===== src/rtl/approx_mult_pipe.sv =====
`default_nettype none
// ============================================================================
//  Module   : approx_mult_pipe
//  Purpose  : Three-stage pipelined unsigned multiplier with per-beat choice
//             of exact or approximate product and a valid/ready stream port.
//             Approximate mode multiplies the top EXACT_ROWS rows of x
//             exactly. The remaining rows are OR-compressed in pairs, and
//             their product columns below L are dropped.
//  Ports    : clk, rst                   clock, synchronous active-high reset
//             in_valid/in_ready, x, y,   operand beat input stream
//             mode                       (mode 1 = approximate)
//             out_valid/out_ready, z,    product output stream
//             out_mode                   (mode carried with the result)
//             stat_clr, err_count,       approximate-result error statistics
//             err_sum
//  Options  : APPROX_ERR_STAT_EN - builds a shadow exact product path and the
//             saturating error counters. When it is not defined, both
//             counters read 0 and stat_clr has no effect.
//  Revision : 1.0 - initial release
// ============================================================================
module approx_mult_pipe #(
    parameter int WIDTH      = 8,
    parameter int L          = 6,
    parameter int EXACT_ROWS = 2
) (
    input  logic               clk,
    input  logic               rst,
    input  logic               in_valid,
    output logic               in_ready,
    input  logic [WIDTH-1:0]   x,
    input  logic [WIDTH-1:0]   y,
    input  logic               mode,
    output logic               out_valid,
    input  logic               out_ready,
    output logic [2*WIDTH-1:0] z,
    output logic               out_mode,
    input  logic               stat_clr,
    output logic [31:0]        err_count,
    output logic [31:0]        err_sum
);

    localparam int c_PW    = 2 * WIDTH;
    localparam int c_SPLIT = WIDTH - EXACT_ROWS;   // first exactly multiplied row
    localparam int c_PAIRS = c_SPLIT / 2;
    // Columns at or above L survive in the compressed lower rows
    localparam logic [c_PW-1:0] c_LO_MASK = {c_PW{1'b1}} << L;

    logic               w_adv;
    logic               r_v1, r_v2, r_v3;
    logic [WIDTH-1:0]   r_x, r_y;
    logic               r_mode1, r_mode2, r_mode3;
    logic [c_PW-1:0]    r_hi2, r_lo2, r_z;

    logic [c_PW-1:0]    w_row, w_pa, w_pb;
    logic [c_PW-1:0]    w_hi, w_lo_exact, w_lo_apx, w_lo_sel;

    // Every stage moves together. Nothing moves while a result is held.
    assign w_adv     = !r_v3 || out_ready;
    assign in_ready  = w_adv;
    assign out_valid = r_v3;
    assign z         = r_z;
    assign out_mode  = r_mode3;

    always_comb begin
        w_row      = '0;
        w_pa       = '0;
        w_pb       = '0;
        w_hi       = '0;
        w_lo_exact = '0;
        w_lo_apx   = '0;
        // The upper rows and the exact lower rows are split at the same
        // boundary. As a result, stage 2 holds a (high, low) pair in both modes.
        for (int i = 0; i < WIDTH; i++) begin
            w_row = {{WIDTH{1'b0}}, r_y & {WIDTH{r_x[i]}}} << i;
            if (i >= c_SPLIT) begin
                w_hi = w_hi + w_row;
            end else begin
                w_lo_exact = w_lo_exact + w_row;
            end
        end
        // OR-ing two shifted rows gives the per-column OR of the two
        // partial-product terms. Out-of-range y indices are zero by shifting.
        for (int k = 0; k < c_PAIRS; k++) begin
            w_pa     = {{WIDTH{1'b0}}, r_y & {WIDTH{r_x[2*k]}}}   << (2*k);
            w_pb     = {{WIDTH{1'b0}}, r_y & {WIDTH{r_x[2*k+1]}}} << (2*k+1);
            w_lo_apx = w_lo_apx + ((w_pa | w_pb) & c_LO_MASK);
        end
    end

    assign w_lo_sel = r_mode1 ? w_lo_apx : w_lo_exact;

    always_ff @(posedge clk) begin
        if (rst) begin
            r_v1    <= 1'b0;
            r_v2    <= 1'b0;
            r_v3    <= 1'b0;
            r_x     <= '0;
            r_y     <= '0;
            r_mode1 <= 1'b0;
            r_mode2 <= 1'b0;
            r_mode3 <= 1'b0;
            r_hi2   <= '0;
            r_lo2   <= '0;
            r_z     <= '0;
        end else if (w_adv) begin
            r_v1    <= in_valid;
            r_x     <= x;
            r_y     <= y;
            r_mode1 <= mode;
            r_v2    <= r_v1;
            r_hi2   <= w_hi;
            r_lo2   <= w_lo_sel;
            r_mode2 <= r_mode1;
            r_v3    <= r_v2;
            r_z     <= r_hi2 + r_lo2;
            r_mode3 <= r_mode2;
        end
    end

`ifdef APPROX_ERR_STAT_EN
    // Headroom wide enough that the accumulator add can never wrap
    localparam int c_SW = c_PW + 33;

    logic [c_PW-1:0] r_exact2, r_exact3;
    logic [31:0]     r_err_count, r_err_sum;
    logic            w_xfer_apx;
    logic [c_PW-1:0] w_err;
    logic [c_SW-1:0] w_sum_wide;

    assign w_xfer_apx = r_v3 && out_ready && r_mode3;
    assign w_err      = r_exact3 - r_z;   // never negative: approx <= exact
    assign w_sum_wide = {{(c_SW-32){1'b0}}, r_err_sum} + {{(c_SW-c_PW){1'b0}}, w_err};

    always_ff @(posedge clk) begin
        if (rst) begin
            r_exact2 <= '0;
            r_exact3 <= '0;
        end else if (w_adv) begin
            r_exact2 <= w_hi + w_lo_exact;
            r_exact3 <= r_exact2;
        end
    end

    // A clear on the same edge as a counted transfer takes priority
    always_ff @(posedge clk) begin
        if (rst || stat_clr) begin
            r_err_count <= '0;
            r_err_sum   <= '0;
        end else if (w_xfer_apx) begin
            if (r_err_count != 32'hFFFF_FFFF) begin
                r_err_count <= r_err_count + 32'd1;
            end
            if (|w_sum_wide[c_SW-1:32]) begin
                r_err_sum <= 32'hFFFF_FFFF;
            end else begin
                r_err_sum <= w_sum_wide[31:0];
            end
        end
    end

    assign err_count = r_err_count;
    assign err_sum   = r_err_sum;
`else
    logic w_unused_stat_clr;
    assign w_unused_stat_clr = stat_clr;
    assign err_count         = '0;
    assign err_sum           = '0;
`endif

endmodule
`default_nettype wire


===== config.mk =====
export PLATFORM = ihp-sg13g2
export DESIGN_NAME = approx_mult_pipe
export DESIGN_NICKNAME = d
export VERILOG_FILES = /design/src/rtl/approx_mult_pipe.sv
export SDC_FILE = /design/constraint.sdc
export NUM_CORES = 1
export LEC_CHECK = 0
export BUFFER_PORTS_ARGS = -buffer_cell sg13g2_buf_1
export CORE_ASPECT_RATIO = 1.75
export CORE_UTILIZATION = 58
export DETAILED_ROUTE_END_ITERATION = 10
export GPL_ROUTABILITY_DRIVEN = 0
export MAX_ROUTING_LAYER = Metal4
export PLACE_DENSITY = 0.86
export REMOVE_ABC_BUFFERS = 1
export SLEW_MARGIN = 10
export SYNTH_ARGS = -nofsm -noshare
export SYNTH_HDL_FRONTEND = slang
export SYNTH_SLANG_ARGS = --single-unit

===== constraint.sdc =====
create_clock -name clk -period 2.6 [get_ports clk]
set_input_delay 0.26 -clock clk [delete_from_list [all_inputs] [get_ports clk]]
set_output_delay 0.26 -clock clk [all_outputs]
set_load 0.01 [all_outputs]

# ---- Word-level counts from Yosys, hierarchy flattened
# Index checks and enable logic that the tools add are counted.
# W data, S select, Z words.
dict set report word_totals {
  ramBits 0
  n_memories 0
  out_inout_bits 83
  regBits 70
  rom_bits 0
  in_bits 22
  latchBits 0
  elab_cells 34
}
dict set report classes {
  muxes 1
  n_reduce_logical 2
  magnitude_cmp 0
  eq_ne 0
  n_bitwise 11
  shifts 0
  div_mod_pow 0
  addsub 9
  multipliers 0
}
# operator n
set op_table {}
lappend op_table {{$and A8 B8 Y8} 8}
lappend op_table {{$add A14 B15 Y16} 1}
lappend op_table {{$add A16 B16 Y16} 1}
lappend op_table {{$add A12 B13 Y14} 1}
lappend op_table {{$add A13 B13 Y14} 1}
lappend op_table {{$mux W14} 1}
lappend op_table {{$add A12 B12 Y13} 1}
lappend op_table {{$or A12 B13 Y13} 1}
lappend op_table {{$add A11 B11 Y12} 1}
lappend op_table {{$add A9 B11 Y12} 1}
lappend op_table {{$add A10 B10 Y11} 1}
lappend op_table {{$or A10 B11 Y11} 1}
lappend op_table {{$add A8 B9 Y10} 1}
lappend op_table {{$or A8 B9 Y9} 1}
lappend op_table {{$logic_not A1 Y1} 1}
lappend op_table {{$logic_or A1 B1 Y1} 1}

# ---- Depth between registers and ports, before layout
# Gate-level depths: netlist (run 1).
dict set report depth {
  depth_word 7
  depth_mapped 17
  depth_no_buf 13
}

# ---- Worst setup path before layout (run 1)
# No wires, ideal clock.
dict set report synth_path {
  path_kind {register -> register}
  start {register r_x[1]}
  end {register r_lo2[12]}
  path_stages_with_launch 15
  arrival_time_ns 2.165
  setup_slack_ns 0.296
  synth_period_minus_slack_ns 2.304
  cell_sequence {dfrbpq_1 buf_8 nand4_1 a21o_1 xor2_1 xnor2_1 a21oi_2 o21ai_1 nand4_1 a221oi_1 or4_2 a221oi_1 nor4_2 xnor2_1 a221oi_1}
}
dict set report synth_via {
  elab_chain_len 7
}
# element line
set synth_lines {}
lappend synth_lines {{start: declaration} 50} ;# logic [WIDTH-1:0] r_x, r_y;
lappend synth_lines {{start signal: assignment} 97} ;# r_x <= '0;
lappend synth_lines {{start signal: assignment} 107} ;# r_x <= x;
lappend synth_lines {{$and A8 B8 Y8 (*)} {74, 85}}
lappend synth_lines {{$add A8 B9 Y10} 78} ;# w_lo_exact = w_lo_exact + w_row;
lappend synth_lines {{$add A10 B10 Y11} 78}
lappend synth_lines {{$add A11 B11 Y12} 78}
lappend synth_lines {{$add A12 B12 Y13} 78}
lappend synth_lines {{$add A13 B13 Y14} 78}
lappend synth_lines {{$mux W14 (*)} 90} ;# assign w_lo_sel = r_mode1 ? w_lo_apx : w_lo_exact;
lappend synth_lines {{end signal: assignment} 112} ;# r_lo2 <= w_lo_sel;
lappend synth_lines {{end: declaration} 52} ;# logic [c_PW-1:0] r_hi2, r_lo2, r_z;
# Mark *: on every way between the ends. The rest lies on a longest branch, timed or not.
# A chain may end at the register's enable or synchronous reset.

# ---- Worst setup path after layout (run 1)
dict set report layout_path {
  start {register r_y[3]}
  end {register r_lo2[12]}
}
dict set report layout_via {
  elab_chain_len 7
}
# element line
set layout_lines {}
lappend layout_lines {{start: declaration} 50}
lappend layout_lines {{start signal: assignment} 108} ;# r_y <= y;
lappend layout_lines {{$and A8 B8 Y8} 74} ;# w_row = {{WIDTH{1'b0}}, r_y & {WIDTH{r_x[i]}}} << i;
lappend layout_lines {{$add A8 B9 Y10} 78}
lappend layout_lines {{$add A10 B10 Y11} 78}
lappend layout_lines {{$add A11 B11 Y12} 78}
lappend layout_lines {{$add A12 B12 Y13} 78}
lappend layout_lines {{$add A13 B13 Y14} 78}
lappend layout_lines {{$mux W14 (*)} 90}
# Marks and branches as above.

==> flow_metrics.tcl, run 1 <==
set metrics [dict create \
    outcome "finished, violations left" \
    failed_checks "fanout limit" \
    die_area_mm2 0.02840 \
    drive_gt1_frac 0.04555 \
    fmax_mhz 402.8 \
    drtAntennaViolNets 0 \
    synth_warnings 1 \
    cts_max_level 4 \
    relSlewSlack 0.8511 \
    wl_um 19360 \
    setup_ws_ns 0.1175 \
    final_hold_viol_count 0 \
    drv_slew 0 \
    portBuffers 39 \
    clkPwrFrac 0.418 \
    internal_power_uw 2427 \
    cts_tree "built" \
    area_growth_pct 16.09 \
    taps 0 \
    r2r_start "r_y[3]$_SDFFE_PP0P_" \
    grt_start_max_net_pins 17 \
    dpl.hpwl_um 15440 \
    drtIter0Drc 294 \
    end_kind "flip-flop" \
    synth_area_per_cell_um2 12.45 \
    timing.rr.end "r_lo2[12]$_SDFFE_PP0P_" \
    core_area_mm2 0.01698 \
    clk-insertion-delay-late_ns 0.30 \
    ir_drop_mv 17.96 \
    hold_end "r_x[1]$_SDFFE_PP0P_" \
    finalSetupTns_ns 0 \
    clockBufferDepth 2 \
    grt_pass1_vias 5014 \
    antenna_found_initial 0 \
    die_y_um 210.2 \
    drv_fanout 1 \
    rsz0062_at_grt "true" \
    hp-start "x[1]" \
    nNetsFinal 988 \
    num_vias 5377 \
    synth.distinct_cells 34 \
    io_pins 105 \
    grt_util_all_layers 0.1263 \
    grt-ovfl-total 0 \
    root_buffer "buf_8" \
    p_comb_frac 0.124 \
    synth_top_flop_cell "dfrbpq_1" \
    row_count 45 \
    synth_cells 817 \
    r2r.worst_path.cells 14 \
    cts_buffers 17 \
    p_switching_uw 607.1 \
    arrival_ns 2.63 \
    syn_area_mm2 0.01017 \
    power.density_mw_per_mm2 256.9 \
    tightest_slew_ns 0.3734 \
    crit_fanout 8 \
    switching_share 0.2001 \
    vias_per_cell 5.566 \
    postCtsHoldBufs 0 \
    clk_pin_slew_ns 0.03 \
    hp-class "in2reg" \
    start_util 0.5990 \
    synth-seq-cells 62 \
    diodes 0 \
    crit_required_ns 2.75 \
    layout_commonest_cell "nand2_1" \
    wl_per_cell_um 20.04 \
    period_minus_slack_ns 2.483 \
    start_kind "flip-flop" \
    crit_type "reg2reg" \
    rrSetupSlack_ns 0.12 \
    clock_sinks 62 \
    die_w_um 135.1 \
    final_cell_mix "nand2_1, buf_1, xnor2_1, a21oi_1, tielo" \
    setup_viol_count_final 0 \
    yosysSeqAreaShare 0.2986 \
    grt_pass1_wl_um 30220 \
    place_ws_ns 0.02504 \
    max_cap_viol_count 0 \
    clock_skew_ns 0.008531 \
    whs_path_depth 3 \
    fin_crit_sh 0.9548 \
    seq_power_share 0.458 \
    p_leak_uw 0.3810 \
    firstDrtPassIters 5 \
    route.detailed.drc 0 \
]
==> power groups by stage <==
stage	combinational (uW)	sequential [uW]	clock, uW
2_1_floorplan	243	1410	0
3_3_place_gp	343	1400	0
3_5_place_dp	352	1400	0
4_1_cts	355	1390	1290
5_1_grt	420	1400	1320
6_report	377	1390	1270
==> critical path, stage by stage, from the launching register on <==
cell	delay [ns]
dfrbpq_2	0.24
buf_1	0.10
nand2_2	0.06
xnor2_1	0.12
xnor2_1	0.14
xnor2_1	0.13
xnor2_1	0.16
xnor2_1	0.16
nand4_1	0.20
a221oi_1	0.26
or4_2	0.19
a221oi_1	0.10
nor4_2	0.24
xnor2_1	0.12
a221oi_1	0.13
==> final cells by class <==
cell class              count  area, um^2
clock buffers              17       749.3
clock inverters             2       10.89
fillers                   884        5173
inverters                  26       141.5
multi-input cells         610        5969
flip-flops and latches     62        3050
tie cells                 126       914.5
repair buffers            123       974.3
==> stage by stage <==
stage,util,hold slack (ns),cells,total power (uW),cell area (um^2)
after floorplan,-,0.2634,824,1650,10060
after detailed placement,0.6395,0.2853,932,1751,10860
after global routing,0.6954,0.1104,966,3139,11810
after global placement,0.6395,0.2786,932,1740,10860
after CTS,0.6843,0.1005,951,3029,11620
final,0.6954,0.1320,966,3034,11810
==> sequential cells by signal, indices dropped and copies added, names as in the netlist <==
signal     flops
r_mode1        1
r_v2           1
out_mode       1
r_hi2         10
r_lo2         14
r_y            8
r_v1           1
r_mode2        1
z             16
r_x            8
out_valid      1
==> what timing repair did <==
action                                  CTS  global route
endpoints found under the setup margin    0             4
endpoints found under the hold margin     0             0
setup buffers                             0            15
gates resized for setup                   0            21
==> worst max path at each step <==
stage | from | end | slack (ns) | depth (start not counted)
after floorplan | out_ready | r_hi2[6]$_SDFFE_PP0P_ | -0.46 | 5
after global placement | r_y[3]$_SDFFE_PP0P_ | r_lo2[12]$_SDFFE_PP0P_ | 0.11 | 13
after global routing | r_y[3]$_SDFFE_PP0P_ | r_lo2[12]$_SDFFE_PP0P_ | -0.07 | 13
after detailed placement | r_y[3]$_SDFFE_PP0P_ | r_lo2[12]$_SDFFE_PP0P_ | 0.03 | 14
final | r_y[3]$_SDFFE_PP0P_ | r_lo2[12]$_SDFFE_PP0P_ | 0.12 | 14
after CTS | r_y[3]$_SDFFE_PP0P_ | r_lo2[12]$_SDFFE_PP0P_ | 0.009 | 14
==> Yosys cell counts (5+ instances only) <==
| master | instances | share of area |
|---|---|---|
| xor2_1 | 21 | 0.030 |
| nand4_1 | 7 | 0.0075 |
| or2_1 | 12 | 0.011 |
| a221oi_1 | 15 | 0.021 |
| nor2b_1 | 8 | 0.0071 |
| xnor2_1 | 80 | 0.11 |
| buf_1 | 107 | 0.076 |
| a21oi_1 | 69 | 0.062 |
| inv_1 | 26 | 0.014 |
| a22oi_1 | 14 | 0.015 |
| dfrbpq_1 | 62 | 0.30 |
| nor3_1 | 21 | 0.019 |
| a21o_1 | 17 | 0.021 |
| and2_1 | 24 | 0.021 |
| nor2_1 | 62 | 0.044 |
| nand2b_1 | 14 | 0.012 |
| o21ai_1 | 62 | 0.055 |
| nand3_1 | 10 | 0.0089 |
| nand2_1 | 154 | 0.11 |
| buf_8 | 5 | 0.012 |
==> routing by layer <==
metal / vias to the layer above / track usage / routed length, um / share of wire
Metal2: 2297 / 0.2567 / 10680 / 0.55
Metal4: 0 / 0.007878 / 1531 / 0.079
Metal5: - / - / 0 / 0
Metal1: 2862 / - / - / -
Metal3: 218 / 0.1166 / 7144 / 0.37
==> kinds of logic (layout without fill, tap and decap cells) <==
family / count (synthesis) / count (layout) / share of synthesized area
AOI/OAI and AO/OA: 178 / 178 / 0.1758
xor gates and xnor gates: 101 / 101 / 0.1441
buffers and inverters: 143 / 168 / 0.1140
DFF: 62 / 62 / 0.2986
muxes: 2 / 2 / 0.003567
other: 2 / 126 / 0.001427
and+or+nand+nor: 329 / 329 / 0.2625
Power figures use the tool's default switching activity.
==> run 2, diff against run 1 <==
--- a/config.mk
+++ b/config.mk
@@ -11,7 +11,7 @@
 export DETAILED_ROUTE_END_ITERATION = 10
 export GPL_ROUTABILITY_DRIVEN = 0
 export MAX_ROUTING_LAYER = Metal4
-export PLACE_DENSITY = 0.86
+export PLACE_DENSITY = 0.85
 export REMOVE_ABC_BUFFERS = 1
 export SLEW_MARGIN = 10
 export SYNTH_ARGS = -nofsm -noshare
==> constraint.sdc (replaced) <==
create_clock -name clk -period 2.6 [get_ports clk]
set_input_delay 0.13 -clock clk [delete_from_list [all_inputs] [get_ports clk]]
set_output_delay 0.13 -clock clk [all_outputs]
set_load 0.01 [all_outputs]
==> flow_metrics.tcl, run 2 (same netlist as run 1, synthesis figures left out) <==
set metrics [dict create \
    die_area_mm2 0.02840 \
    relSlewSlack 0.8392 \
    fmax_mhz 406.6 \
    crit_fanout 8 \
    num_vias 5344 \
    r2r_start "r_y[2]$_SDFFE_PP0P_" \
    fin_crit_sh 0.9458 \
    io_pins 105 \
    clock_sinks 62 \
    finalInstanceArea_mm2 0.01182 \
    final_hold_viol_count 0 \
    firstDrtPassIters 4 \
    die_y_um 210.2 \
    critPathMaxStageDelay_ns 0.27 \
    drv_fanout 1 \
    hp-class "in2reg" \
    grt_pass1_wl_um 30020 \
    critical_path_buf_inv_count 1 \
    period_minus_slack_ns 2.459 \
    clock_skew_ns 0.004527 \
    drtAntennaViolNets 0 \
    rrSetupSlack_ns 0.14 \
    portBuffers 39 \
    fin_util 0.6960 \
    largest_reg_flops 16 \
    wl_metal4_um 1370 \
    grt_util_all_layers 0.1250 \
    grt-ovfl-total 0 \
    arrival_ns 2.61 \
    die_w_um 135.1 \
    clk-insertion-delay-late_ns 0.29 \
    cts_tree "built" \
    path_common_cell "a221oi_1" \
    placed_area_mm2 0.01084 \
    worst_hold_slack_ns 0.01180 \
    vias_per_cell 5.521 \
    row_count 45 \
    p_leak_uw 0.3739 \
    failed_checks "fanout limit" \
    grt_pass1_vias 4833 \
    wl_um 19250 \
    antenna_found_initial 0 \
    layout_commonest_cell "nand2_1" \
    start_kind "flip-flop" \
    max_cap_viol_count 0 \
    tightest_slew_ns 0.4032 \
    crit_required_ns 2.75 \
    dpl.hpwl_um 15490 \
    start_util 0.5990 \
    power.density_mw_per_mm2 256.7 \
    whs_path_depth 3 \
    clockBufferDepth 2 \
    outcome "finished, violations left" \
    hp-start "y[5]" \
    root_buffer "buf_8" \
    nNetsFinal 990 \
    wl_metal2_um 10930 \
    cts_max_level 4 \
    wl_per_cell_um 19.88 \
    area_growth_pct 16.19 \
    power_uw 3034 \
    crit_family "compound AO/OA/AOI/OAI gates" \
    taps 0 \
    diodes 0 \
    r2r.worst_path.cells 14 \
    hold_end "r_y[5]$_SDFFE_PP0P_" \
    cts_buffers 17 \
    drive_gt1_frac 0.04236 \
    route.detailed.drc 0 \
    drtIter0Drc 254 \
    drv_slew 0 \
    crit_type "reg2reg" \
    setup_viol_count_final 0 \
    highest_layer "Metal4" \
    grt_start_max_net_pins 17 \
    worstPathCellList "buf_2 -> a22oi_1 -> a21o_1 -> xor2_1 -> xnor2_1 -> a21oi_2 -> o21ai_1 -> nand4_1 -> a221oi_1 -> or4_2 -> a221oi_1 -> nor4_2 -> xnor2_1 -> a221oi_1" \
    final_cell_mix "nand2_1, buf_1, xnor2_1, a21oi_1, tielo" \
    critPathSlowestCell "a221oi_1" \
    timing.rr.end "r_lo2[12]$_SDFFE_PP0P_" \
    core_area_mm2 0.01698 \
    dr_wl_metal3_um 6949 \
    end_kind "flip-flop" \
    ir_drop_mv 4.665 \
    clk_pin_slew_ns 0.03 \
]
==> run 2: cell count changes in the layout (fill, tap and decap cells not counted), sizes merged <==
cell,previous run,this run
buf,140,138
dlygate4sd3,0,4
==> run 2: worst register-to-register path, delay by kind of cell, from the launching register on <==
family	cells	stage delay, ns
DFF	1	0.26
AOI/OAI and AO/OA	7	0.94
xor gates and xnor gates	3	0.36
buffers and inverters	1	0.15
and+or+nand+nor	3	0.63
==> run 2: layout make-up <==
type                    count  area, um^2
clock buffers              17       749.3
clock inverters             2       10.89
fillers                   912        5162
inverters                  26       141.5
multi-input cells         610        5975
flip-flops and latches     62        3045
tie cells                 126       914.5
repair buffers            125       985.2
==> run 2: worst max-delay path by stage <==
| stage | startpoint | endpoint | slack [ns] | cells after the start |
|---|---|---|---|---|
| detailed placement | r_y[3]$_SDFFE_PP0P_ | r_lo2[12]$_SDFFE_PP0P_ | 0.06 | 14 |
| global route | r_x[2]$_SDFFE_PP0P_ | r_lo2[12]$_SDFFE_PP0P_ | -0.06 | 14 |
| CTS | r_y[3]$_SDFFE_PP0P_ | r_lo2[12]$_SDFFE_PP0P_ | 0.07 | 13 |
| floorplan | out_valid$_SDFFE_PP0P_ | r_hi2[6]$_SDFFE_PP0P_ | -0.44 | 5 |
| global placement | r_y[3]$_SDFFE_PP0P_ | r_lo2[13]$_SDFFE_PP0P_ | 0.13 | 13 |
| finish | r_y[2]$_SDFFE_PP0P_ | r_lo2[12]$_SDFFE_PP0P_ | 0.14 | 14 |
==> run 2: stage by stage <==
| step | setup WS (ns) | instances | TNS (ns) |
|---|---|---|---|
| after floorplan | -0.4401 | 824 | -17.11 |
| after global placement | 0.1324 | 932 | 0 |
| after detailed placement | 0.05671 | 932 | 0 |
| after CTS | 0.07002 | 954 | 0 |
| after global routing | -0.06264 | 968 | -0.1218 |
| final | 0.1408 | 968 | 0 |
==> run 2: metal layers <==
metal,vias up,track usage
Metal1,2861,-
Metal2,2287,0.2622
Metal3,196,0.1138
Metal4,0,0.001733
Metal5,-,-
==> run 2: power breakdown <==
| part | total [uW] | switching [uW] | internal [uW] |
|---|---|---|---|
| clock network | 1260 | 343 | 921 |
| logic | 380 | 231 | 149 |
| registers | 1390 | 31.9 | 1360 |
==> run 2: what timing repair did <==
action / CTS / global route
resized for setup: 0 / 17
hold endpoints to repair: 3 / 1
hold buffers: 3 / 1
endpoints found under the setup margin: 0 / 4
setup buffers: 0 / 13
